$ cat src/rtl/mux_4_1_rr.sv
// Four-lane round-robin collector onto one registered output lane.
// Each word is tagged with its source channel on dout_sel.
module mux_4_1_rr #(
  parameter int DATA_W = 1
) (
  input  logic              clk,
  input  logic              rst_n,
  input  logic [DATA_W-1:0] din0,
  input  logic [DATA_W-1:0] din1,
  input  logic [DATA_W-1:0] din2,
  input  logic [DATA_W-1:0] din3,
  input  logic              vld0,
  input  logic              vld1,
  input  logic              vld2,
  input  logic              vld3,
  output logic              rdy0,
  output logic              rdy1,
  output logic              rdy2,
  output logic              rdy3,
  output logic [DATA_W-1:0] dout,
  output logic [1:0]        dout_sel,
  output logic              dout_vld,
  input  logic              dout_rdy
);

  logic [DATA_W-1:0] dout_q, dout_d;
  logic [1:0]        sel_q, sel_d;
  logic              vld_q, vld_d;
  logic [1:0]        ptr_q, ptr_d;

  logic [3:0]        vld_v;
  logic [3:0]        rdy_v;
  logic [1:0]        gnt;
  logic              gnt_ok;
  logic              can_load;
  logic              load;
  logic [DATA_W-1:0] din_g;

  assign vld_v = {vld3, vld2, vld1, vld0};

  always_comb begin
    logic [1:0] idx;
    gnt    = ptr_q;
    gnt_ok = 1'b0;
    idx    = '0;
    for (int k = 0; k < 4; k++) begin
      idx = ptr_q + 2'(k);
      if (!gnt_ok && vld_v[idx]) begin
        gnt_ok = 1'b1;
        gnt    = idx;
      end
    end
  end

  // rst_n gates ready so no producer sees a transfer while held in reset
  assign can_load = rst_n & (~vld_q | dout_rdy);
  assign load     = can_load & gnt_ok;

  always_comb begin
    rdy_v = '0;
    if (load) rdy_v[gnt] = 1'b1;
  end

  assign {rdy3, rdy2, rdy1, rdy0} = rdy_v;

  always_comb begin
    din_g = din0;
    unique case (gnt)
      2'd0: din_g = din0;
      2'd1: din_g = din1;
      2'd2: din_g = din2;
      2'd3: din_g = din3;
    endcase
  end

  always_comb begin
    dout_d = dout_q;
    sel_d  = sel_q;
    vld_d  = vld_q;
    ptr_d  = ptr_q;
    if (load) begin
      dout_d = din_g;
      sel_d  = gnt;
      vld_d  = 1'b1;
      ptr_d  = gnt + 2'd1;
    end else if (vld_q && dout_rdy) begin
      vld_d  = 1'b0;
    end
  end

  always_ff @(posedge clk or negedge rst_n) begin
    if (!rst_n) begin
      dout_q <= '0;
      sel_q  <= '0;
      vld_q  <= 1'b0;
      ptr_q  <= '0;
    end else begin
      dout_q <= dout_d;
      sel_q  <= sel_d;
      vld_q  <= vld_d;
      ptr_q  <= ptr_d;
    end
  end

  assign dout     = dout_q;
  assign dout_sel = sel_q;
  assign dout_vld = vld_q;

endmodule
$ cat config.mk
export PLATFORM = asap7
export DESIGN_NAME = mux_4_1_rr
export DESIGN_NICKNAME = d
export VERILOG_FILES = /design/src/rtl/mux_4_1_rr.sv
export SDC_FILE = /design/constraint.sdc
export NUM_CORES = 1
export LEC_CHECK = 0
export BUFFER_PORTS_ARGS = -buffer_cell BUFx3_ASAP7_75t_R
export CORE_MARGIN = 1.5
export CORE_UTILIZATION = 33
export CORNER = TC
export CTS_BUF_LIST = BUFx4_ASAP7_75t_R
export CTS_CLUSTER_SIZE = 10
export DETAILED_ROUTE_END_ITERATION = 10
export PLACE_DENSITY = 0.6
export SLEW_MARGIN = 20
export SYNTH_ARGS = -nofsm -noshare
export SYNTH_HDL_FRONTEND = slang
export SYNTH_SLANG_ARGS = --single-unit
export TNS_END_PERCENT = 50
$ cat constraint.sdc
# times in ps, capacitances in fF
create_clock -name clk -period 320 [get_ports clk]
set_clock_uncertainty 10 [all_clocks]
set_input_delay 48 -clock clk [delete_from_list [all_inputs] [get_ports clk]]
set_output_delay 48 -clock clk [all_outputs]
set_load 2 [all_outputs]
==> summary.txt, run 1 <==
Min cycle time layout: 319 ps
Max Slew Vio Count: 0
R2R setup slack: 40 ps
Worst-Skew Late Latency: 45 ps
Cell mode on critical path: AND2x4
Yosys warning total: 1
Vias: 562
Number of diodes: 0
Die area: 55.6 µm²
FF+latch count, synth: 6
First-pass GRT wire length: 225 µm
Max stage delay on crit path: 72 ps
NetSw: 0.0000487 W
Synthesis-to-layout area growth: 57.1%
Tot Pwr: 0.000144 W
Layout cell share with drive strength beyond 1: 52.3%
Drt first pass iters: 2
Clock power frac: 16.8%
Total wire length: 134 µm
Avg Inst Size Synth: 0.122 µm²
H-tree Lvls: 1
Sw frac: 33.9%
Clock Path Buffers: 2
Routed len/inst: 1.14 µm
Tot GR Track Use: 3.10%
I/O Pins: 19
Area leader, netlist: DFFASRHQNx1
Min-delay worst type: input port to async pin
Max-Cap Viols: 0
RSZ-0062 raised after global routing: true
Endpoints failing hold: 0
Initial Utilization: 34.3%
CTS clock-pin slew for the worst setup and hold paths: 11 ps
Setup Viol. Count Final: 0
Leakage: 7.88 nW
Logic pwr share: 56.5%
Slowest CP cell: DFFASRHQNx1
Crit path DAT: 261 ps
FP Rows: 16
Core area: 19.1 µm²
Synth area leaders: DFFASRHQNx1 35%, INVx1 6.7%, AO22x1 6.0%
Crit path cell chain: INVx2, OR3x1, AO32x2, AND2x4, AND2x4, BUFx6f
Die height: 7.46 µm
Vias in the first global route: 558
Slew @ Worst Pin: 53.4 ps
CP Max Fanout: 4
Post-DP HPWL: 116 µm
Total gr overflow: 0
Buffers on Ports: 18
Most frequent cells in the layout: 23 x BUFx3, 9 x INVx1, 6 x DFFASRHQNx1, 6 x TIEHIx1, 4 x AO21x1
Fmax: 3140 MHz
# DRC: 0
Most common cell after layout, fill and taps aside: BUFx3
Die W: 7.46 µm
Placer Congestion: 0.466
Detail Route Antenna Nets: 0
CP delay by family, top: flip-flops
TritonCTS clock tree: built
Cells after Synth: 54
Internal Power: 0.0000949 W
Pin count of the biggest net entering global routing: 12
WS Path Type: register to primary output
Max transition margin: 83.3%
Sink Count: 6
Pwr dens: 13900 nW/µm²
Crit path buf inv count: 2
Critical Path RT: 262 ps
Synth top area share: 34.7%
Crit start category: register
Vias per cell: 4.76
CTS Buf Count: 3
Seq pwr share: 26.7%
DR iter-0 viols: 1
Clock root buffer: BUFx4
Run status: completed
Distinct cells, synth: 23
Final nets: 99
Max VDD drop: 3.81 mV
Design area: 10.3 µm²
Sequential-to-total area share from yosys stat: 34.7%
Fin crit share: 99.7%
Placed cell area: 9.21 µm²
Mapped cell area: 6.56 µm²
CP endpoint kind: primary output
[worst register-to-register path: stages (launching register included)]
cell	delay [ps]
DFFASRHQNx1	72
NAND2x1	13
AO22x1	27
AO22x2	32
BUFx3	22
OR3x1	28
OA211x2	36
AO221x2	36
[power groups by stage]
| stage | Sequential, W | Combinational (W) | Clock (W) |
|---|---|---|---|
| after detailed placement | 0.0000399 | 0.0000655 | 0 |
| after floorplan | 0.0000389 | 0.0000479 | 0 |
| after global routing | 0.0000389 | 0.0000848 | 0.0000256 |
| after CTS | 0.0000384 | 0.0000723 | 0.0000243 |
| final | 0.0000384 | 0.0000812 | 0.0000241 |
| after global placement | 0.0000399 | 0.0000652 | 0 |
[per-stage QoR]
step / utilization [%] / instances / setup slack [ps] / hold WS [ps] / TNS [ps]
floorplan: - / 59 / 55.6 / 16.8 / 0
global placement: 48.2 / 108 / 37.3 / 33.0 / 0
detailed placement: 48.2 / 108 / 37.6 / 32.9 / 0
CTS: 51.1 / 114 / -1.54 / 0.187 / -2.53
global route: 53.9 / 118 / -5.66 / 0.923 / -19.5
finish: 53.9 / 118 / 1.09 / 0.0859 / 0
[final timing paths]
| path | to | depth (start not counted) | from |
|---|---|---|---|
| max in group asynchronous | ptr_q[0]$_DFFE_PN0P_ | 2 | rst_n |
| min reg2reg | dout_sel[1]$_DFFE_PN0P_ | 1 | dout_sel[1]$_DFFE_PN0P_ |
| min in group clk | dout_vld$_DFFE_PN0P_ | 3 | dout_rdy |
| max | rdy1 | 6 | ptr_q[1]$_DFFE_PN0P_ |
| min | dout$_DFFE_PN0P_ | 2 | rst_n |
| max reg2reg | dout$_DFFE_PN0P_ | 7 | ptr_q[1]$_DFFE_PN0P_ |
[cell families after synthesis]
group	count (synthesis)	synth area share, %
AO/OA/AOI/OAI	17	29.8
AND/OR/NAND/NOR	17	23.8
buffers and inverters	12	8.67
flip-flops	6	34.7
XOR/XNOR	1	2.44
other	1	0.667
[what timing repair did]
action	4_1_cts	5_1_grt
cloned	0	0
setup buffers	2	4
endpoints found under the hold margin	6	0
pin swaps	2	4
endpoints found under the setup margin	4	4
hold buffers	1	0
resized for setup	0	4
[cell usage after synthesis, drive strengths merged]
cell	number
OR4	1
AND2	5
AND3	3
DFFASRHQN	6
TIEHI	1
AO32	1
NAND2	2
OA211	1
NOR2	2
OAI21	1
AO21	4
XNOR2	1
OR2	1
BUF	1
AOI21	2
OR3	3
OA21	3
AO221	1
INV	11
AO22	4
[flip-flops by register name, indices dropped and copies added (netlist names)]
signal / count
dout: 1
dout_sel: 2
dout_vld: 1
ptr_q: 2
[final cells by class]
cell class	instances	area, µm²
Sequential cell	6	2.27
Tap cell	32	0.933
Tie cell	6	0.262
Timing Repair Buffer	25	2.23
Multi-Input combinational cell	35	3.79
Inverter	11	0.510
Clock buffer	3	0.306
Fill cell	118	8.82
[per-layer routing]
| metal | wire (µm) | GRT usage (%) | share of wire, % | vias to the layer above |
|---|---|---|---|---|
| M1 | - | - | - | 241 |
| M2 | 46 | 5.35 | 34 | 278 |
| M3 | 67 | 6.50 | 50 | 28 |
| M4 | 9 | 2.10 | 6.7 | 15 |
| M5 | 11 | 1.18 | 8.2 | 0 |
| M6 | 0 | 0 | 0 | 0 |
| M7 | 0 | 0 | 0 | - |
No activity file was read; power rests on OpenSTA's default activity.
==> run 2, diff against run 1 <==
Settings changed: PLACE_DENSITY 0.6 to 0.63.
==> summary.txt, run 2 (same netlist as run 1, synthesis figures left out) <==
Top sig layer: M5
Crit path from: ptr_q[1]$_DFFE_PN0P_
R2R setup slack: 55 ps
WS Path Type: register to primary output
WL M3: 63 µm
Reg-to-Reg Start: ptr_q[1]$_DFFE_PN0P_
Synthesis-to-layout area growth: 49.6%
Run status: finished, violations left
Crit start category: register
R2R cell count: 6
Layout cell share with drive strength beyond 1: 47.6%
Core area: 19.1 µm²
Fin worst setup slack: -0.400 ps
Pin count of the biggest net entering global routing: 12
Vias per cell: 5.23
Seq pwr share: 28.8%
Total gr overflow: 0
Leakage: 7.19 nW
H-tree Lvls: 1
CP endpoint kind: primary output
Endpoints failing hold: 0
Setup Viol. Count Final: 2
Setup TNS: -0.577 ps
Buffers on Ports: 18
Critical Path RT: 262 ps
Tot GR Track Use: 3.30%
I/O Pins: 19
DR iter-0 viols: 0
Die W: 7.46 µm
CP delay by family, top: flip-flops
Crit path buf inv count: 3
# DRC: 0
Min cycle time layout: 320 ps
Initial Utilization: 34.3%
CTS Buf Count: 3
Die height: 7.46 µm
Max transition margin: 83.1%
RSZ-0062 raised after global routing: true
Clock power frac: 18.6%
Vias in the first global route: 542
WL M2: 53 µm
Detail Route Antenna Nets: 0
Fin crit share: 100%
Crit path cell chain: INVx2, OR3x1, AO32x2, INVx1, AND3x1, BUFx3
Number of diodes: 0
Final nets: 95
Pwr dens: 13600 nW/µm²
Vias: 596
M4 wire len: 10 µm
Total wire length: 140 µm
Clock Path Buffers: 2
Min-delay worst type: input port to async pin
Most common cell after layout, fill and taps aside: BUFx3
Fmax: 3120 MHz
FP Rows: 16
Final Core Density: 51.3%
Pre-CTS setup slack: 36.5 ps
Worst r2r dst: dout$_DFFE_PN0P_
Post-DP HPWL: 118 µm
NetSw: 0.0000463 W
Sink Count: 6
Routed len/inst: 1.23 µm
Slew @ Worst Pin: 53.9 ps
Crit path DAT: 262 ps
Slowest CP cell: DFFASRHQNx1
Crit path capture: rdy2
Worst-Skew Late Latency: 45 ps
First-pass GRT wire length: 238 µm
Internal Power: 0.0000866 W
Max VDD drop: 3.69 mV
Placer Congestion: 0.475
Max-Cap Viols: 0
Clock root buffer: BUFx4
CTS clock-pin slew for the worst setup and hold paths: 12 ps
Logic pwr share: 52.6%
Sw frac: 34.8%
Most frequent cells in the layout: 18 x BUFx3, 10 x INVx1, 6 x DFFASRHQNx1, 6 x TIEHIx1
Die area: 55.6 µm²
CP Depth: 6
CP Max Fanout: 4
Failing checks: setup timing
Drt first pass iters: 1
Filler cell count in the final layout: 116
TritonCTS clock tree: built
Tot Pwr: 0.000133 W
Max Slew Vio Count: 0
Max stage delay on crit path: 71 ps
run 2: layer usage:
metal,vias up,GRT usage [%]
M7,-,0
M6,0,0
M5,0,2.36
M4,17,1.59
M3,38,5.95
M2,308,6.42
M1,233,-
run 2: final cells by class:
| type | instances | area, µm² | share of cell area [%] |
|---|---|---|---|
| clock buffers | 3 | 0.306 | 3.12 |
| inverters | 11 | 0.496 | 5.05 |
| multi-input cells | 35 | 3.67 | 37.4 |
| flip-flops and latches | 6 | 2.27 | 23.2 |
| well taps | 32 | 0.933 | 9.51 |
| tie cells | 6 | 0.262 | 2.67 |
| repair buffers | 21 | 1.87 | 19.0 |
run 2: power groups by stage:
stage	logic, W	clock network [W]	registers [W]
final	0.0000699	0.0000247	0.0000383
after global placement	0.0000656	0	0.0000395
after floorplan	0.0000479	0	0.0000389
after detailed placement	0.0000656	0	0.0000396
after global routing	0.0000733	0.0000265	0.0000389
after CTS	0.0000695	0.0000251	0.0000383
run 2: worst min path at each step:
stage	slack, ps	to	from	cells after the start
after floorplan	17	dout$_DFFE_PN0P_	rst_n	0
final	15	dout_sel[1]$_DFFE_PN0P_	rst_n	3
after global routing	16	dout_sel[1]$_DFFE_PN0P_	rst_n	3
after detailed placement	33	dout_sel[1]$_DFFE_PN0P_	rst_n	1
after CTS	0.09	dout_sel[1]$_DFFE_PN0P_	rst_n	2
after global placement	33	dout_sel[1]$_DFFE_PN0P_	rst_n	1
run 2: timing repair:
| item | 4_1_cts | 5_1_grt |
|---|---|---|
| pin swaps | 1 | 0 |
| resized for setup | 0 | 1 |
| hold endpoints to repair | 6 | 1 |
| setup endpoints to repair | 4 | 4 |
| setup buffers | 1 | 0 |
| hold buffers | 1 | 1 |
run 2: tightest hold or removal path, delay by kind of cell:
family                 cells  cell delay (ps)
buffers and inverters      3               50
run 2: per-stage QoR:
stage / cell area [µm²] / hold WS (ps) / instances
detailed placement: 9.21 / 33.2 / 108
floorplan: 6.78 / 16.8 / 59
CTS: 9.68 / 0.0944 / 113
finish: 9.81 / 15.3 / 114
global route: 9.81 / 15.8 / 114
global placement: 9.21 / 32.8 / 108
==> run 3, diff against run 2 <==
Settings changed: GPL_TIMING_DRIVEN set to 0.
Clock period 320 ps to 404 ps, I/O delays scaled along.
==> summary.txt, run 3 (same netlist as run 1, synthesis figures left out) <==
Reg-to-Reg Start: ptr_q[1]$_DFFE_PN0P_
Fmax: 2930 MHz
Min-delay worst type: input port to async pin
Fin crit share: 84.4%
Logic pwr share: 50.6%
TritonCTS clock tree: built
First-pass GRT wire length: 243 µm
Vias: 548
Total gr overflow: 0
Clock power frac: 18.9%
Max-Cap Viols: 0
Sink Count: 6
Critical Path RT: 333 ps
Post-DP HPWL: 118 µm
Number of diodes: 0
Core area: 19.1 µm²
Setup Viol. Count Final: 0
Die area: 55.6 µm²
Max VDD drop: 2.42 mV
Drt first pass iters: 2
Layout cell share with drive strength beyond 1: 46.9%
Total wire length: 138 µm
Post-CTS Resized: 0
Detail Route Antenna Nets: 0
Hold-fix buffers, CTS: 1
Final nets: 94
CP endpoint kind: primary output
Buffers on Ports: 18
Internal Power: 0.0000667 W
Leakage: 6.91 nW
Endpoints failing hold: 0
Placed cell area: 9.29 µm²
Pin count of the biggest net entering global routing: 11
Most common cell after layout, fill and taps aside: BUFx3
Max transition margin: 81.2%
Vias in the first global route: 570
CTS Buf Count: 3
Crit path DAT: 270 ps
Initial Utilization: 34.3%
Final Core Density: 50.5%
Routed len/inst: 1.22 µm
NetSw: 0.0000355 W
RSZ-0062 raised after global routing: false
Crit path from: ptr_q[1]$_DFFE_PN0P_
Final Non-Filler Cells: 113
Clock root buffer: BUFx4
Run status: completed
WS Path Type: register to primary output
Pwr dens: 10600 nW/µm²
Seq pwr share: 30.4%
H-tree Lvls: 1
Die height: 7.46 µm
Slew @ Worst Pin: 60.3 ps
Setup TNS: 0 ps
Synthesis-to-layout area growth: 47.3%
FP Rows: 16
Pre-CTS setup slack: 101 ps
Min cycle time layout: 341 ps
Max Slew Vio Count: 0
Sw frac: 34.7%
Crit start category: register
Placer Congestion: 0.466
CTS clock-pin slew for the worst setup and hold paths: 11 ps
DR iter-0 viols: 18
Design area: 9.67 µm²
Postcts setup bufs: 0
Worst-Skew Late Latency: 45 ps
I/O Pins: 19
Placed cells: 109
Vias per cell: 4.85
Tot GR Track Use: 3.39%
Die W: 7.46 µm
# DRC: 0
CP Max Fanout: 6
Fin worst setup slack: 62.9 ps
Most frequent cells in the layout: 18 x BUFx3, 10 x INVx1, 6 x DFFASRHQNx1, 6 x TIEHIx1
Clock Path Buffers: 2
[run 3: cell types whose count changed in the layout (fill, tap and decap cells not counted), sizes merged]
cell  before  now
BUF       24   23
[run 3: layer usage]
metal / wire length [µm] / track usage (%) / vias to the layer above / part of all wire [%]
M7: 0 / 0 / - / 0
M6: 0 / 0 / 0 / 0
M5: 13 / 1.84 / 0 / 9.4
M4: 10 / 2.24 / 14 / 7.2
M3: 61 / 6.01 / 26 / 44
M2: 53 / 6.69 / 277 / 38
M1: - / - / 231 / -
[run 3: worst paths after layout]
check / end / slack (ps) / cells past startpoint
worst max-delay path: rdy0 / 63 / 6
worst min-delay path: dout$_DFFE_PN0P_ / 13 / 2
worst max register to register: dout$_DFFE_PN0P_ / 131 / 5
worst min register to register: dout_sel[1]$_DFFE_PN0P_ / 47 / 1
max in group asynchronous: ptr_q[1]$_DFFE_PN0P_ / 357 / 2
min in group clk: dout_vld$_DFFE_PN0P_ / 31 / 3
[run 3: critical path: stages, from the launching register on]
cell         delay, ps
DFFASRHQNx1         80
NAND2x1             23
AO22x1              24
AO22x2              28
OR2x2               25
AND3x1              25
BUFx3               19
[run 3: power groups by stage]
stage | clock, W | sequential (W) | combinational [W]
after global routing | 0.0000201 | 0.0000318 | 0.0000549
after global placement | 0 | 0.0000316 | 0.0000518
after floorplan | 0 | 0.0000308 | 0.0000379
after detailed placement | 0 | 0.0000316 | 0.0000522
after CTS | 0.0000195 | 0.0000313 | 0.0000525
final | 0.0000194 | 0.0000311 | 0.0000518
[run 3: area by class of cell]
cell class                 instances  area [µm²]
buffer                             1      0.0729
clock buffer                       3       0.306
fill                             127        9.46
inverter                          11       0.496
multi-input combinational         35        3.67
sequential                         6        2.27
tap                               32       0.933
tie                                6       0.262
timing repair buffer              19        1.65
[run 3: metrics by stage]
stage	hold WS (ps)	power (W)
floorplan	29.4	0.0000687
global placement	45.5	0.0000834
detailed placement	45.6	0.0000837
CTS	12.9	0.000103
global route	13.5	0.000107
finish	13.0	0.000102
